[src/rtl/time_entry_pkg.sv]
// Shared types and constants for the microwave time-entry register.
// Used by key_debouncer and time_entry_register.
package time_entry_pkg;

    localparam int unsigned DIGIT_W      = 4;
    localparam int unsigned MAX_SEC_TENS = 5;
    localparam int unsigned NUM_KEYS     = 10;

    typedef enum logic [1:0] {
        IDLE         = 2'd0,
        DEBOUNCE     = 2'd1,
        WAIT_RELEASE = 2'd2
    } key_state_e;

    function automatic logic is_onehot(input logic [NUM_KEYS-1:0] k);
        return (k != '0) && ((k & (k - 1'b1)) == '0);
    endfunction

    function automatic logic [DIGIT_W-1:0] key_to_digit(input logic [NUM_KEYS-1:0] k);
        logic [DIGIT_W-1:0] d;
        d = '0;
        for (int i = 0; i < NUM_KEYS; i++) begin
            if (k[i]) begin
                d = DIGIT_W'(i);
            end
        end
        return d;
    endfunction

endpackage

[src/rtl/key_debouncer.sv]
// Qualifies a single one-hot key press: DEBOUNCE_CYCLES stable samples give one
// accept pulse, then the key must be released before another press counts.
module key_debouncer
    import time_entry_pkg::*;
#(
    parameter int unsigned DEBOUNCE_CYCLES = 4
) (
    input  logic                clock,
    input  logic                clear,
    input  logic [NUM_KEYS-1:0] keypad,
    input  logic                entry_en,
    output logic                accept,
    output logic [DIGIT_W-1:0]  key_digit
);

    localparam logic [3:0] CNT_MAX = 4'(DEBOUNCE_CYCLES);

    key_state_e          state_q, state_d;
    logic [NUM_KEYS-1:0] key_q, key_d;
    logic [3:0]          count_q, count_d;

    always_comb begin
        state_d = state_q;
        key_d   = key_q;
        count_d = count_q;
        accept  = 1'b0;
        if (!entry_en) begin
            state_d = IDLE;
            count_d = '0;
        end else begin
            unique case (state_q)
                IDLE: begin
                    if (is_onehot(keypad)) begin
                        key_d   = keypad;
                        count_d = 4'd1;
                        // A one-cycle debounce accepts on the very first sample.
                        if (count_d == CNT_MAX) begin
                            accept  = 1'b1;
                            state_d = WAIT_RELEASE;
                        end else begin
                            state_d = DEBOUNCE;
                        end
                    end
                end
                DEBOUNCE: begin
                    if (keypad == key_q) begin
                        count_d = count_q + 4'd1;
                        if (count_d == CNT_MAX) begin
                            accept  = 1'b1;
                            state_d = WAIT_RELEASE;
                        end
                    end else begin
                        state_d = IDLE;
                        count_d = '0;
                    end
                end
                WAIT_RELEASE: begin
                    if (keypad == '0) begin
                        state_d = IDLE;
                        count_d = '0;
                    end
                end
                default: begin
                    state_d = IDLE;
                    count_d = '0;
                end
            endcase
        end
    end

    assign key_digit = key_to_digit(key_d);

    always_ff @(posedge clock) begin
        if (clear) begin
            state_q <= IDLE;
            key_q   <= '0;
            count_q <= '0;
        end else begin
            state_q <= state_d;
            key_q   <= key_d;
            count_q <= count_d;
        end
    end

endmodule

[src/rtl/time_entry_register.sv]
// Three-digit BCD time-entry shift register with commit strobe to the cook counters.
// Optional key-accept beep pulse is built only when KEYPAD_BEEP_EN is defined.
module time_entry_register
    import time_entry_pkg::*;
#(
    parameter int unsigned DEBOUNCE_CYCLES = 4,
    parameter int unsigned BEEP_CYCLES     = 8
) (
    input  logic                clock,
    input  logic                clear,
    input  logic [NUM_KEYS-1:0] keypad,
    input  logic                entry_en,
    input  logic                start,
    output logic [DIGIT_W-1:0]  sec_ones,
    output logic [DIGIT_W-1:0]  sec_tens,
    output logic [DIGIT_W-1:0]  minutes,
    output logic                loadn,
`ifdef KEYPAD_BEEP_EN
    output logic                beep,
`endif
    output logic                entry_error
);

    logic               accept;
    logic [DIGIT_W-1:0] key_digit;

    logic [DIGIT_W-1:0] sec_ones_q, sec_ones_d;
    logic [DIGIT_W-1:0] sec_tens_q, sec_tens_d;
    logic [DIGIT_W-1:0] minutes_q, minutes_d;
    logic               loadn_q, loadn_d;
    logic               commit;

    key_debouncer #(
        .DEBOUNCE_CYCLES(DEBOUNCE_CYCLES)
    ) u_key_debouncer (
        .clock    (clock),
        .clear    (clear),
        .keypad   (keypad),
        .entry_en (entry_en),
        .accept   (accept),
        .key_digit(key_digit)
    );

    assign entry_error = (sec_tens_q > DIGIT_W'(MAX_SEC_TENS));

    // Start is ignored during the strobe cycle so one commit yields exactly one pulse.
    assign commit = start && !entry_error && loadn_q &&
                    ((sec_ones_q | sec_tens_q | minutes_q) != '0);

    always_comb begin
        sec_ones_d = sec_ones_q;
        sec_tens_d = sec_tens_q;
        minutes_d  = minutes_q;
        loadn_d    = 1'b1;
        if (!loadn_q) begin
            sec_ones_d = '0;
            sec_tens_d = '0;
            minutes_d  = '0;
        end else if (commit) begin
            loadn_d = 1'b0;
        end else if (accept) begin
            minutes_d  = sec_tens_q;
            sec_tens_d = sec_ones_q;
            sec_ones_d = key_digit;
        end
    end

    always_ff @(posedge clock) begin
        if (clear) begin
            sec_ones_q <= '0;
            sec_tens_q <= '0;
            minutes_q  <= '0;
            loadn_q    <= 1'b1;
        end else begin
            sec_ones_q <= sec_ones_d;
            sec_tens_q <= sec_tens_d;
            minutes_q  <= minutes_d;
            loadn_q    <= loadn_d;
        end
    end

    assign sec_ones = sec_ones_q;
    assign sec_tens = sec_tens_q;
    assign minutes  = minutes_q;
    assign loadn    = loadn_q;

`ifdef KEYPAD_BEEP_EN
    localparam int unsigned BEEP_W = $clog2(BEEP_CYCLES + 1);

    logic              accept_q, accept_d;
    logic [BEEP_W-1:0] beep_cnt_q, beep_cnt_d;

    always_comb begin
        accept_d   = accept;
        beep_cnt_d = beep_cnt_q;
        if (accept_q) begin
            beep_cnt_d = BEEP_W'(BEEP_CYCLES);
        end else if (beep_cnt_q != '0) begin
            beep_cnt_d = beep_cnt_q - 1'b1;
        end
    end

    always_ff @(posedge clock) begin
        if (clear) begin
            accept_q   <= 1'b0;
            beep_cnt_q <= '0;
        end else begin
            accept_q   <= accept_d;
            beep_cnt_q <= beep_cnt_d;
        end
    end

    assign beep = (beep_cnt_q != '0);
`else
    logic unused_beep_cycles;
    assign unused_beep_cycles = ^BEEP_CYCLES;
`endif

endmodule
[config.mk]
export PLATFORM = ihp-sg13g2
export DESIGN_NAME = time_entry_register
export DESIGN_NICKNAME = d
export VERILOG_FILES = /design/src/rtl/time_entry_pkg.sv /design/src/rtl/key_debouncer.sv /design/src/rtl/time_entry_register.sv
export SDC_FILE = /design/constraint.sdc
export NUM_CORES = 1
export LEC_CHECK = 0
export ABC_AREA = 1
export BUFFER_PORTS_ARGS = -buffer_cell sg13g2_buf_2
export CAP_MARGIN = 20
export CELL_PAD_IN_SITES_DETAIL_PLACEMENT = 1
export CELL_PAD_IN_SITES_GLOBAL_PLACEMENT = 1
export CORE_MARGIN = 20
export CORE_UTILIZATION = 48
export CTS_BUF_LIST = sg13g2_buf_4 sg13g2_buf_8
export CTS_CLUSTER_SIZE = 5
export DETAILED_ROUTE_END_ITERATION = 10
export GPL_TIMING_DRIVEN = 0
export PLACE_DENSITY_LB_ADDON = 0.1
export SLEW_MARGIN = 0
export SYNTH_ARGS = -nofsm -noshare
export SYNTH_HDL_FRONTEND = slang
export SYNTH_SLANG_ARGS = --single-unit
export TNS_END_PERCENT = 50
[constraint.sdc]
create_clock -name clock -period 2.2 [get_ports clock]
set_input_delay 0.33 -clock clock [delete_from_list [all_inputs] [get_ports clock]]
set_output_delay 0.33 -clock clock [all_outputs]
set_load 0.005 [all_outputs]
# Yosys cells after proc, flatten, opt, wreduce, memory -nomap -nowiden
# Index checks and enable logic that the tools add are counted.
[classes]
add_sub_neg = 2
n_lt_le_gt_ge = 1
n_eq_ne = 7
mux = 26
bitwise_logic = 6
n_reduce_logical = 16
[ops]
columns = ["operator", "n"]
rows = [
  ["2-to-1 mux 10 bit", 3],
  ["logical NOT 10 bit", 2],
  ["2-to-1 mux 4 bit", 5],
  ["2-to-1 mux 2 bit", 6],
  ["2-to-1 mux 3 bit", 4],
  ["one-hot mux 4 bit (3 select lines)", 1],
  ["AND 10 bit", 1],
  ["== test 10 bit", 1],
  ["nonzero test 10 bit", 1],
  ["subtractor 10 x 1 -> 10 bit, second input constant", 1],
  ["bitwise OR 4 bit", 2],
  ["2-to-1 mux 1 bit", 6],
  ["one-hot mux 2 bit (3 select lines)", 1],
  ["AND reduction 3 bit", 2],
  ["adder 4 x 1 -> 4 bit, second input constant", 1],
  ["== test 4 x 3 -> 1 bit, second input constant", 1],
  ["greater-than comparator 4 x 3 -> 1 bit, second input constant", 1],
  ["logical AND 1 bit", 4],
  ["inequality test 2 x 1 -> 1 bit, second input constant", 2],
  ["AND reduction 2 bit", 2],
  ["nonzero test 4 bit", 1],
  ["OR reduction 2 bit", 2],
  ["inequality test 3 bit, second input constant", 1],
  ["NOT 1 bit", 3],
  ["other kinds (4)", 4],
]
[word_totals]
ff_bits = 29
inputBits = 14
out_inout_bits = 14
word_cells = 66

# Depth between registers and ports, before layout
# Gate-level depths: netlist of the first run.
[logic_depth]
ltp_word = 16
depth_mapped = 19

# Modules after synthesis
# Synthesis of the first run repeated with hierarchy kept, for this count alone.
[hier_totals]
cells_unflattened = 272
hier_area_um2 = 3519.9
[by_module_without_submodules]
columns = ["mod", "instances", "cells_each", "area_each_um2"]
rows = [
  ["key_debouncer", 1, 174, 2130.1],
  ["time_entry_register", 1, 98, 1389.8],
]

# Worst setup path after synthesis of the first run
# OpenSTA, ideal clock, no wires.
[synth_path]
kind = "input -> register"
from = "input keypad[3]"
to = "register sec_ones_q[0] (netlist: sec_ones[0])"
arrival_ps = 1440
required_time_ps = 2078
path_slack_ps = 638
path_stages = 16
path_buffers = 0
path_cell_list = "inv_1 nand3_1 nor3_2 nand3_1 xnor2_1 nor3_2 nor2_1 nor2_2 nand2_1 nand2_1 nand2_1 nand2_1 nand2_2 nand2_2 nand2_2 a21oi_2"
[synth_between]
elab_chain_cells = 16
elab_cells_between_ends = 22
cone_classes = "add/sub: 1; eq/ne: 1; mux: 15; bitwise: 1; reduce/logical: 4"
[synth_lines]
columns = ["element", "line_no", "source"]
rows = [
  ["start: declaration", "time_entry_register.sv:11", "input logic [NUM_KEYS-1:0] keypad,"],
  ["subtractor 10 x 1 -> 10 bit", "time_entry_pkg.sv:16", "return (k != '0) && ((k & (k - 1'b1)) == '0);"],
  ["AND 10 bit", "time_entry_pkg.sv:16", ""],
  ["logical NOT 10 bit", "time_entry_pkg.sv:16", ""],
  ["logical AND 1 bit", "time_entry_pkg.sv:16", ""],
  ["2-to-1 mux 10 bit", "key_debouncer.sv:33", "if (is_onehot(keypad)) begin"],
  ["2-to-1 mux 10 bit", "key_debouncer.sv:31", "unique case (state_q)"],
  ["2-to-1 mux 10 bit", "key_debouncer.sv:27", "if (!entry_en) begin"],
  ["2-to-1 mux 1 bit", "time_entry_pkg.sv:23", "if (k[i]) begin"],
  ["2-to-1 mux 2 bit (2 in a row)", "time_entry_pkg.sv:23", ""],
  ["2-to-1 mux 3 bit (4 in a row)", "time_entry_pkg.sv:23", ""],
  ["2-to-1 mux 4 bit (2 in a row)", "time_entry_pkg.sv:23", ""],
  ["end signal: assignment", "time_entry_register.sv:75", "sec_ones_q <= sec_ones_d;"],
  ["end: declaration", "time_entry_register.sv:27", "logic [DIGIT_W-1:0] sec_ones_q, sec_ones_d;"],
]
# Several ways; a longest one is shown, not always the timed one.
# A chain may end at the register's enable or synchronous reset.

# Worst setup path after layout of the first run
[layout_path]
from = "input keypad[3]"
to = "register sec_ones_q[1] (netlist: sec_ones[1])"
[layout_between]
elab_chain_cells = 15
elab_cells_between_ends = 21
cone_classes = "add/sub: 1; eq/ne: 1; mux: 14; bitwise: 1; reduce/logical: 4"
[layout_lines]
columns = ["element", "line_no"]
rows = [
  ["subtractor 10 x 1 -> 10 bit", "time_entry_pkg.sv:16"],
  ["AND 10 bit", "time_entry_pkg.sv:16"],
  ["logical NOT 10 bit", "time_entry_pkg.sv:16"],
  ["logical AND 1 bit", "time_entry_pkg.sv:16"],
  ["2-to-1 mux 10 bit", "key_debouncer.sv:33"],
  ["2-to-1 mux 10 bit", "key_debouncer.sv:31"],
  ["2-to-1 mux 10 bit", "key_debouncer.sv:27"],
  ["2-to-1 mux 2 bit (2 in a row)", "time_entry_pkg.sv:23"],
  ["2-to-1 mux 3 bit (4 in a row)", "time_entry_pkg.sv:23"],
  ["2-to-1 mux 4 bit (2 in a row)", "time_entry_pkg.sv:23"],
]
# Several ways; a longest one is shown, not always the timed one.

==> PnR_summary.wiki, run 1 <==
{| class="wikitable"
! Metric !! Value
|-
| Number of global-route vias before repair || 1876
|-
| Worst path arrival time || roughly 2 ns
|-
| Post-DRT Antenna Nets || 0
|-
| Global route overflow || 0
|-
| Worst setup path endpoint || sec_ones[1]
|-
| Post-cts hold buffer count || 0
|-
| RSZ-0062 raised after global routing || no
|-
| Measured slew at the worst slew-check pin || 0.238 ns
|-
| Core Footprint || around 6600 µm²
|-
| Total count of max-transition violations in the final report || 0
|-
| First-pass detailed-route iteration total || 4
|-
| Layout cell share with drive strength beyond 1 || 0.164
|-
| Reg2reg path depth || 11
|-
| Clock latency on the worst-skew pair || ~0.21 ns
|-
| Final setup violation count || 0
|-
| Metal3 global-route usage || 0.0938
|-
| TritonCTS sink count || 29
|-
| Number of warnings reported in the yosys synthesis log || 1
|-
| Horiz. Die Dim || 123 µm
|-
| Worst rel slew slack || 0.905
|-
| Sum of negative setup slack || 0 ns
|-
| Vias per Instance || 5.34
|-
| P per Cell Area || 266 nW/µm²
|-
| Maximum number of pins on one net before global-route repair || 9
|-
| Layout area overhead || 18.8%
|-
| Clock transition time at the flip-flop clock pins of the worst setup and hold paths || 0.04 ns
|-
| Post-detailed-routing wire length || 6880 µm
|-
| Average detailed-routed wire length per instance || 20.9 µm
|-
| Chip height || 123 µm
|-
| Pins over their fanout limit || 0
|-
| Setup slack of the worst register-to-register path || 0.40 ns
|-
| Post-Syn Area || 3330 µm²
|-
| Post CTS Setup Buffer Count || 0
|-
| Max capacitance violation total || 0
|-
| Clock tree root driver cell || sg13g2_buf_4
|-
| Highest-utilization routing layer at the global route stage || Metal2
|-
| Number of buffers between clock root and the deepest sink || 2
|-
| Start point of the critical path || keypad[3]
|-
| Aggregate global-route resource usage || 0.0655
|-
| Count of state elements after synthesis || 29
|-
| Post-synth cell types || 27
|-
| Avg Cell Area, Syn || between 10 and 15 µm²
|-
| Hold Violations, Final || 0
|-
| Final clock period utilization by the worst path || 0.861
|-
| HPWL Detailed || 5780 µm
|-
| Cell count after synthesis || 258
|-
| Max frequency || 528 MHz
|-
| Critical R2R Capture || sec_ones[1]
|-
| Fin Clk Skew || about 0.0032 ns
|-
| Number of nets in the layout || 342
|-
| TritonCTS clock tree || done
|-
| TritonCTS Buffers || 9
|-
| Final total power || 1.05 mW
|-
| Post-cts resize count || 0
|-
| Weighted congestion at the end of routability-driven global placement || around 0.5
|-
| Sequential cell area fraction in the yosys report || 0.427
|-
| Port buffer count || 27
|-
| Metal2 global-route usage || 0.179
|-
| Outcome || complete, no violations
|-
| Initial Utilization || 0.505
|-
| Number of vias after detailed routing || 1758
|-
| Static Leak || 140 nW
|-
| Drt initial violations || 69
|-
| Top-Level Pins || 28
|-
| Number of standard-cell rows in the floorplan || 21
|-
| First-pass GRT wire length || 11400 µm
|-
| Largest fanout of any net on the critical path || 8
|-
| Most common flop cell mapped by yosys || sg13g2_dfrbpq_1
|-
| Number of tap cells added at floorplan || 0
|-
| Endpoint type of the worst setup path || flip-flop
|-
| Floorplan die area || 15200 µm²
|-
| Peak supply drop || 2.21 mV
|-
| Classification of the worst setup path || primary input to flip-flop
|-
| Number of antenna repair diodes || 0
|-
| CP Launch Type || primary input
|-
| Initial antenna violation count || 0
|-
| Startpoint of the worst-slack reg-to-reg timing path || sec_tens[0]
|-
| Path category of the worst min-delay check || flip-flop to flip-flop
|-
| Min Clock Period, post-route || ~1.9 ns
|-
| Hold path depth || 2
|-
| Required time of the critical path || 2.29 ns
|-
| CTS HTree Levels || 3
|-
| DRC violation count after routing || 0
|-
| Metal4 layer usage reported by global route || 0.000308
|}
cells by family (layout without fill, tap and decap cells):
| family | Yosys count | in the layout | synth area share |
|---|---|---|---|
| AOI/OAI and AO/OA | 52 | 52 | 0.155 |
| xor gates and xnor gates | 3 | 3 | 0.0131 |
| DFF | 29 | 29 | 0.427 |
| and+or+nand+nor | 128 | 128 | 0.318 |
| buffers and inverters | 45 | 88 | 0.0840 |
| other | 1 | 29 | 0.00218 |
layout make-up:
cell class	count	area [µm²]
clock inverter	3	16.3
timing repair buffer	31	274
tie	29	210
buffer	4	52.6
multi-input combinational	183	1620
inverter	41	227
clock buffer	9	131
sequential	29	1420
fill	521	2640
worst max-delay path: stages:
cell            delay (ns)
sg13g2_buf_2          0.08
sg13g2_inv_1          0.11
sg13g2_nand4_1        0.16
sg13g2_nor3_1         0.15
sg13g2_nor2_1         0.09
sg13g2_nor3_1         0.14
sg13g2_nand3_1        0.12
sg13g2_buf_4          0.12
sg13g2_buf_8          0.08
sg13g2_buf_1          0.16
sg13g2_a21oi_2        0.14
sg13g2_and3_2         0.18
sg13g2_nand2_1        0.06
sg13g2_a21oi_1        0.06
per-layer routing:
metal,part of all wire,vias up,wire length (µm)
Metal1,-,972,-
Metal4,0.0084,0,58
Metal5,0,-,0
Metal2,0.58,774,4010
Metal3,0.41,12,2810
stage by stage:
stage          hold WS, ns  area, µm²   util  std cells  setup slack [ns]
6_report             0.293       3950  0.599        329             0.306
5_1_grt              0.303       3950  0.599        329            0.0927
4_1_cts              0.290       3950  0.599        329             0.309
3_5_place_dp         0.280       3800  0.577        317            0.0789
3_3_place_gp         0.276       3770  0.573        313             0.261
2_1_floorplan        0.264       3530      -        286             0.638
worst min path at each step:
stage	start	endpoint
final	u_key_debouncer.count_q[1]	u_key_debouncer.count_q[1]
after CTS	u_key_debouncer.count_q[1]	u_key_debouncer.count_q[1]
after global placement	u_key_debouncer.count_q[1]	u_key_debouncer.count_q[1]
after global routing	u_key_debouncer.count_q[1]	u_key_debouncer.count_q[1]
after floorplan	u_key_debouncer.count_q[1]	u_key_debouncer.count_q[1]
after detailed placement	u_key_debouncer.count_q[1]	u_key_debouncer.count_q[1]
placed cells by master (no fill, tap or decap):
master	netlist	layout
sg13g2_nor2_1	40	40
sg13g2_nand2_2	3	3
sg13g2_nand4_1	8	8
sg13g2_nor2_2	2	2
sg13g2_buf_4	1	10
sg13g2_a21oi_2	6	6
sg13g2_buf_1	2	6
sg13g2_dfrbpq_1	29	29
sg13g2_a221oi_1	1	1
sg13g2_inv_2	2	2
sg13g2_nor4_1	4	4
sg13g2_nor3_1	10	10
sg13g2_inv_1	39	42
sg13g2_nand2b_1	5	5
sg13g2_nand3_1	5	5
sg13g2_and3_2	1	1
sg13g2_nand2_1	44	44
sg13g2_a21oi_1	27	27
sg13g2_xnor2_1	2	2
sg13g2_buf_8	1	1
sg13g2_tiehi	1	29
sg13g2_a22oi_1	4	4
sg13g2_o21ai_1	14	14
sg13g2_buf_2	0	27
sg13g2_and2_1	2	2
sg13g2_xor2_1	1	1
sg13g2_nor3_2	2	2
sg13g2_nor2b_1	2	2
Yosys cell counts (3+ instances only):
| cell type | count | area [µm²] |
|---|---|---|
| sg13g2_nand2b_1 | 5 | 45.4 |
| sg13g2_nand2_2 | 3 | 32.7 |
| sg13g2_nand2_1 | 44 | 319 |
| sg13g2_dfrbpq_1 | 29 | 1420 |
| sg13g2_nand4_1 | 8 | 87.1 |
| sg13g2_a21oi_1 | 27 | 245 |
| sg13g2_a21oi_2 | 6 | 87.1 |
| sg13g2_nor2_1 | 40 | 290 |
| sg13g2_nor4_1 | 4 | 43.5 |
| sg13g2_inv_1 | 39 | 212 |
| sg13g2_a22oi_1 | 4 | 43.4 |
| sg13g2_o21ai_1 | 14 | 127 |
| sg13g2_nor3_1 | 10 | 90.7 |
| sg13g2_nand3_1 | 5 | 45.4 |
state kept, by name, summed over array words and instances (netlist names):
register and count:
minutes 4, u_key_debouncer.state_q 2, u_key_debouncer.count_q 4, sec_tens 4, loadn 1, sec_ones 4
u_key_debouncer.key_q 10
where the power goes:
part | internal, mW | switching [mW] | total, mW
sequential | 0.710 | 0.000154 | 0.710
combinational | 0.0177 | 0.0379 | 0.0557
clock | 0.153 | 0.130 | 0.283
total | 0.881 | 0.168 | 1.05
Power figures use the tool's default switching activity.
==> inputs of run 2 (changes only) <==
--- a/config.mk
+++ b/config.mk
@@ -5,14 +5,14 @@
 export SDC_FILE = /design/constraint.sdc
 export NUM_CORES = 1
 export LEC_CHECK = 0
-export ABC_AREA = 1
 export BUFFER_PORTS_ARGS = -buffer_cell sg13g2_buf_2
 export CAP_MARGIN = 20
 export CELL_PAD_IN_SITES_DETAIL_PLACEMENT = 1
 export CELL_PAD_IN_SITES_GLOBAL_PLACEMENT = 1
 export CORE_MARGIN = 20
-export CORE_UTILIZATION = 48
+export CORE_UTILIZATION = 50
 export CTS_BUF_LIST = sg13g2_buf_4 sg13g2_buf_8
+export CTS_CLUSTER_DIAMETER = 40
 export CTS_CLUSTER_SIZE = 5
 export DETAILED_ROUTE_END_ITERATION = 10
 export GPL_TIMING_DRIVEN = 0
==> PnR_summary.wiki, run 2 <==
{| class="wikitable"
! Metric !! Value
|-
| Post-cts resize count || 0 (unchanged)
|-
| Clock tree root driver cell || sg13g2_buf_4
|-
| Vias per Instance || 5.72 (+7.0%)
|-
| Most frequent cells after synthesis || sg13g2_dfrbpq_1, sg13g2_nand2_1, sg13g2_a21oi_1
|-
| Worst path arrival time || 1.72 ns (-0.27 ns)
|-
| Post-detailed-routing wire length || 6350 µm (-7.7%)
|-
| RSZ-0062 raised after global routing || no
|-
| Max capacitance violation total || 0 (unchanged)
|-
| Average detailed-routed wire length per instance || 23.7 µm (+13%)
|-
| TritonCTS clock tree || done
|-
| Chip height || 118 µm (-4.0%)
|-
| P per Cell Area || 285 nW/µm² (+7.2%)
|-
| Classification of the worst setup path || primary input to flip-flop
|-
| Number of warnings reported in the yosys synthesis log || 1 (unchanged)
|-
| Min Clock Period, post-route || 1.63 ns (-0.261 ns)
|-
| Post-synth top area share || 0.464 (+0.0364)
|-
| Port buffer count || 27 (unchanged)
|-
| Total count of max-transition violations in the final report || 0 (unchanged)
|-
| Sum of negative setup slack || 0 ns (unchanged)
|-
| Final cell count without fillers || 268 (-19%)
|-
| Path category of the worst min-delay check || primary input to flip-flop
|-
| Most common cell in the synthesized netlist || sg13g2_dfrbpq_1
|-
| Largest area contributor in the synthesized netlist || sg13g2_dfrbpq_1
|-
| Worst rel slew slack || 0.897 (-0.00799)
|-
| TritonCTS sink count || 29 (unchanged)
|-
| Placed Cells || 256 (-19%)
|-
| Cell count after synthesis || 196 (-24%)
|-
| Post CTS Setup Buffer Count || 0 (unchanged)
|-
| CTS HTree Levels || 3 (unchanged)
|-
| Final setup violation count || 0 (unchanged)
|-
| Measured slew at the worst slew-check pin || 0.258 ns (+0.0200 ns)
|-
| Number of flip-flops in the largest register || 10 (unchanged)
|-
| Global route overflow || 0 (unchanged)
|-
| HPWL Detailed || 5000 µm (-13%)
|-
| TritonCTS Buffers || 9 (unchanged)
|-
| Post-Syn Area || 3060 µm² (-7.9%)
|-
| Pins over their fanout limit || 0 (unchanged)
|-
| Horiz. Die Dim || 118 µm (-4.0%)
|-
| Largest fanout of any net on the critical path || 8 (unchanged)
|-
| Layout area overhead || 20.6%
|-
| Count of state elements after synthesis || 29 (unchanged)
|-
| Max frequency || 612 MHz (+16%)
|-
| Static Leak || 120 nW (-14%)
|-
| Floorplan die area || 14000 µm² (-7.9%)
|-
| Register name with the most flops || u_key_debouncer.key_q
|-
| Cell types with the largest area share after synthesis || sg13g2_dfrbpq_1, sg13g2_a21oi_1, sg13g2_mux2_1, sg13g2_nand2_1, sg13g2_xor2_1
|-
| Initial Utilization || 0.521 (+0.0168)
|-
| Hold Violations, Final || 0 (unchanged)
|-
| Weighted congestion at the end of routability-driven global placement || 0.486 (-2.9%)
|-
| Post-synth cell types || 29 (+7.4%)
|-
| First-pass GRT wire length || 10200 µm (-11%)
|-
| Fin Clk Skew || 0.00637 ns (+0.00313 ns)
|-
| Final clock period utilization by the worst path || 0.742 (-0.119)
|-
| First-pass detailed-route iteration total || 4 (unchanged)
|-
| Peak supply drop || 2.61 mV (+18%)
|-
| Number of buffers between clock root and the deepest sink || 2 (unchanged)
|-
| Post-cts hold buffer count || 0 (unchanged)
|-
| Maximum number of pins on one net before global-route repair || 9 (unchanged)
|-
| Number of global-route vias before repair || 1616 (-14%)
|-
| Number of tap cells added at floorplan || 0 (unchanged)
|-
| Number of standard-cell rows in the floorplan || 20 (-4.8%)
|-
| Layout cell share with drive strength beyond 1 || 0.153 (-0.0111)
|-
| Number of antenna repair diodes || 0 (unchanged)
|-
| DRC violation count after routing || 0 (unchanged)
|-
| Top-Level Pins || 28 (unchanged)
|-
| Required time of the critical path || 2.28 ns (about the same)
|-
| Endpoint type of the worst setup path || flip-flop
|-
| Number of vias after detailed routing || 1532 (-13%)
|-
| Initial antenna violation count || 0 (unchanged)
|-
| Clock latency on the worst-skew pair || 0.22 ns (about the same)
|-
| Avg Cell Area, Syn || 15.6 µm² (+21%)
|-
| Top library cells by usage in the layout, fill and taps aside || sg13g2_buf_2, sg13g2_dfrbpq_1, sg13g2_tiehi, sg13g2_nand2_1, sg13g2_a21oi_1
|-
| Clock transition time at the flip-flop clock pins of the worst setup and hold paths || 0.04 ns (about the same)
|-
| Post-DRT Antenna Nets || 0 (unchanged)
|-
| Outcome || complete, no violations
|-
| Core Footprint || 5880 µm² (-11%)
|-
| Final total power || 1.05 mW (+0.30%)
|-
| Aggregate global-route resource usage || 0.0673 (+0.00182)
|-
| Sequential cell area fraction in the yosys report || 0.464 (+0.0364)
|-
| Worst Hold Margin || 0.299 ns (+0.00639 ns)
|-
| Number of nets in the layout || 281 (-18%)
|-
| Most common flop cell mapped by yosys || sg13g2_dfrbpq_1
|-
| CP Launch Type || primary input
|-
| Drt initial violations || 84 (+22%)
|}
-- run 2: cell count changes in the layout (fill, tap and decap cells not counted), moves of 7 or more --
cell,change
sg13g2_inv_1,-33
sg13g2_nor2_1,-26
sg13g2_nand2_1,-21
sg13g2_mux2_1,+10
sg13g2_nor2b_1,+10
sg13g2_xor2_1,+10
sg13g2_nor4_1,+7
-- run 2: worst max-delay path: stages --
cell	delay, ns
sg13g2_buf_2	0.09
sg13g2_or4_1	0.23
sg13g2_or4_1	0.21
sg13g2_nand3_1	0.07
sg13g2_nand4_1	0.16
sg13g2_buf_4	0.14
sg13g2_buf_1	0.19
sg13g2_mux2_1	0.18
sg13g2_nor2b_1	0.11
-- run 2: layer usage --
layer	global-route usage	wire length (µm)	share of wire
Metal2	0.185	3690	0.58
Metal4	0	107	0.017
Metal5	0	0	0
Metal3	0.0962	2550	0.40
-- run 2: cell families (layout without fill, tap and decap cells) --
logic type | Yosys count | count (layout) | share of synthesized area
AO/OA/AOI/OAI | 33 | 33 | 0.101
XOR/XNOR | 11 | 11 | 0.0521
buffers and inverters | 12 | 56 | 0.0284
flip-flops | 29 | 29 | 0.464
multiplexers | 10 | 10 | 0.0592
other | 1 | 29 | 0.00237
AND/OR/NAND/NOR | 100 | 100 | 0.294
-- run 2: path summary, 6_finish.rpt --
kind,start,end,slack (ns),cells past startpoint
max,keypad[0],u_key_debouncer.key_q[3],0.57,9
min,clear,loadn,0.30,2
max reg2reg,u_key_debouncer.key_q[7],sec_tens[1],0.68,9
min reg2reg,minutes[1],minutes[1],0.32,2
-- run 2: layout make-up --
cell class,instances,area (µm²)
plain buffers,6,54.4
clock buffers,9,131
clock inverters,3,16.3
fillers,428,2180
inverters,6,32.7
multi-input cells,154,1550
flip-flops and latches,29,1420
tie cells,29,210
repair buffers,32,281
-- run 2: power breakdown --
part	internal [mW]	total, mW	switching [mW]
sequential	0.710	0.710	0.000320
clock	0.153	0.291	0.138
combinational	0.0175	0.0501	0.0326
total	0.881	1.05	0.171
-- run 2: per-stage QoR --
| stage | util | instance area (µm²) | setup slack [ns] |
|---|---|---|---|
| 2_1_floorplan | - | 3270 | 0.800 |
| 6_report | 0.629 | 3700 | 0.567 |
| 3_5_place_dp | 0.604 | 3550 | 0.338 |
| 4_1_cts | 0.629 | 3700 | 0.564 |
| 5_1_grt | 0.629 | 3700 | 0.439 |
| 3_3_place_gp | 0.598 | 3510 | 0.588 |
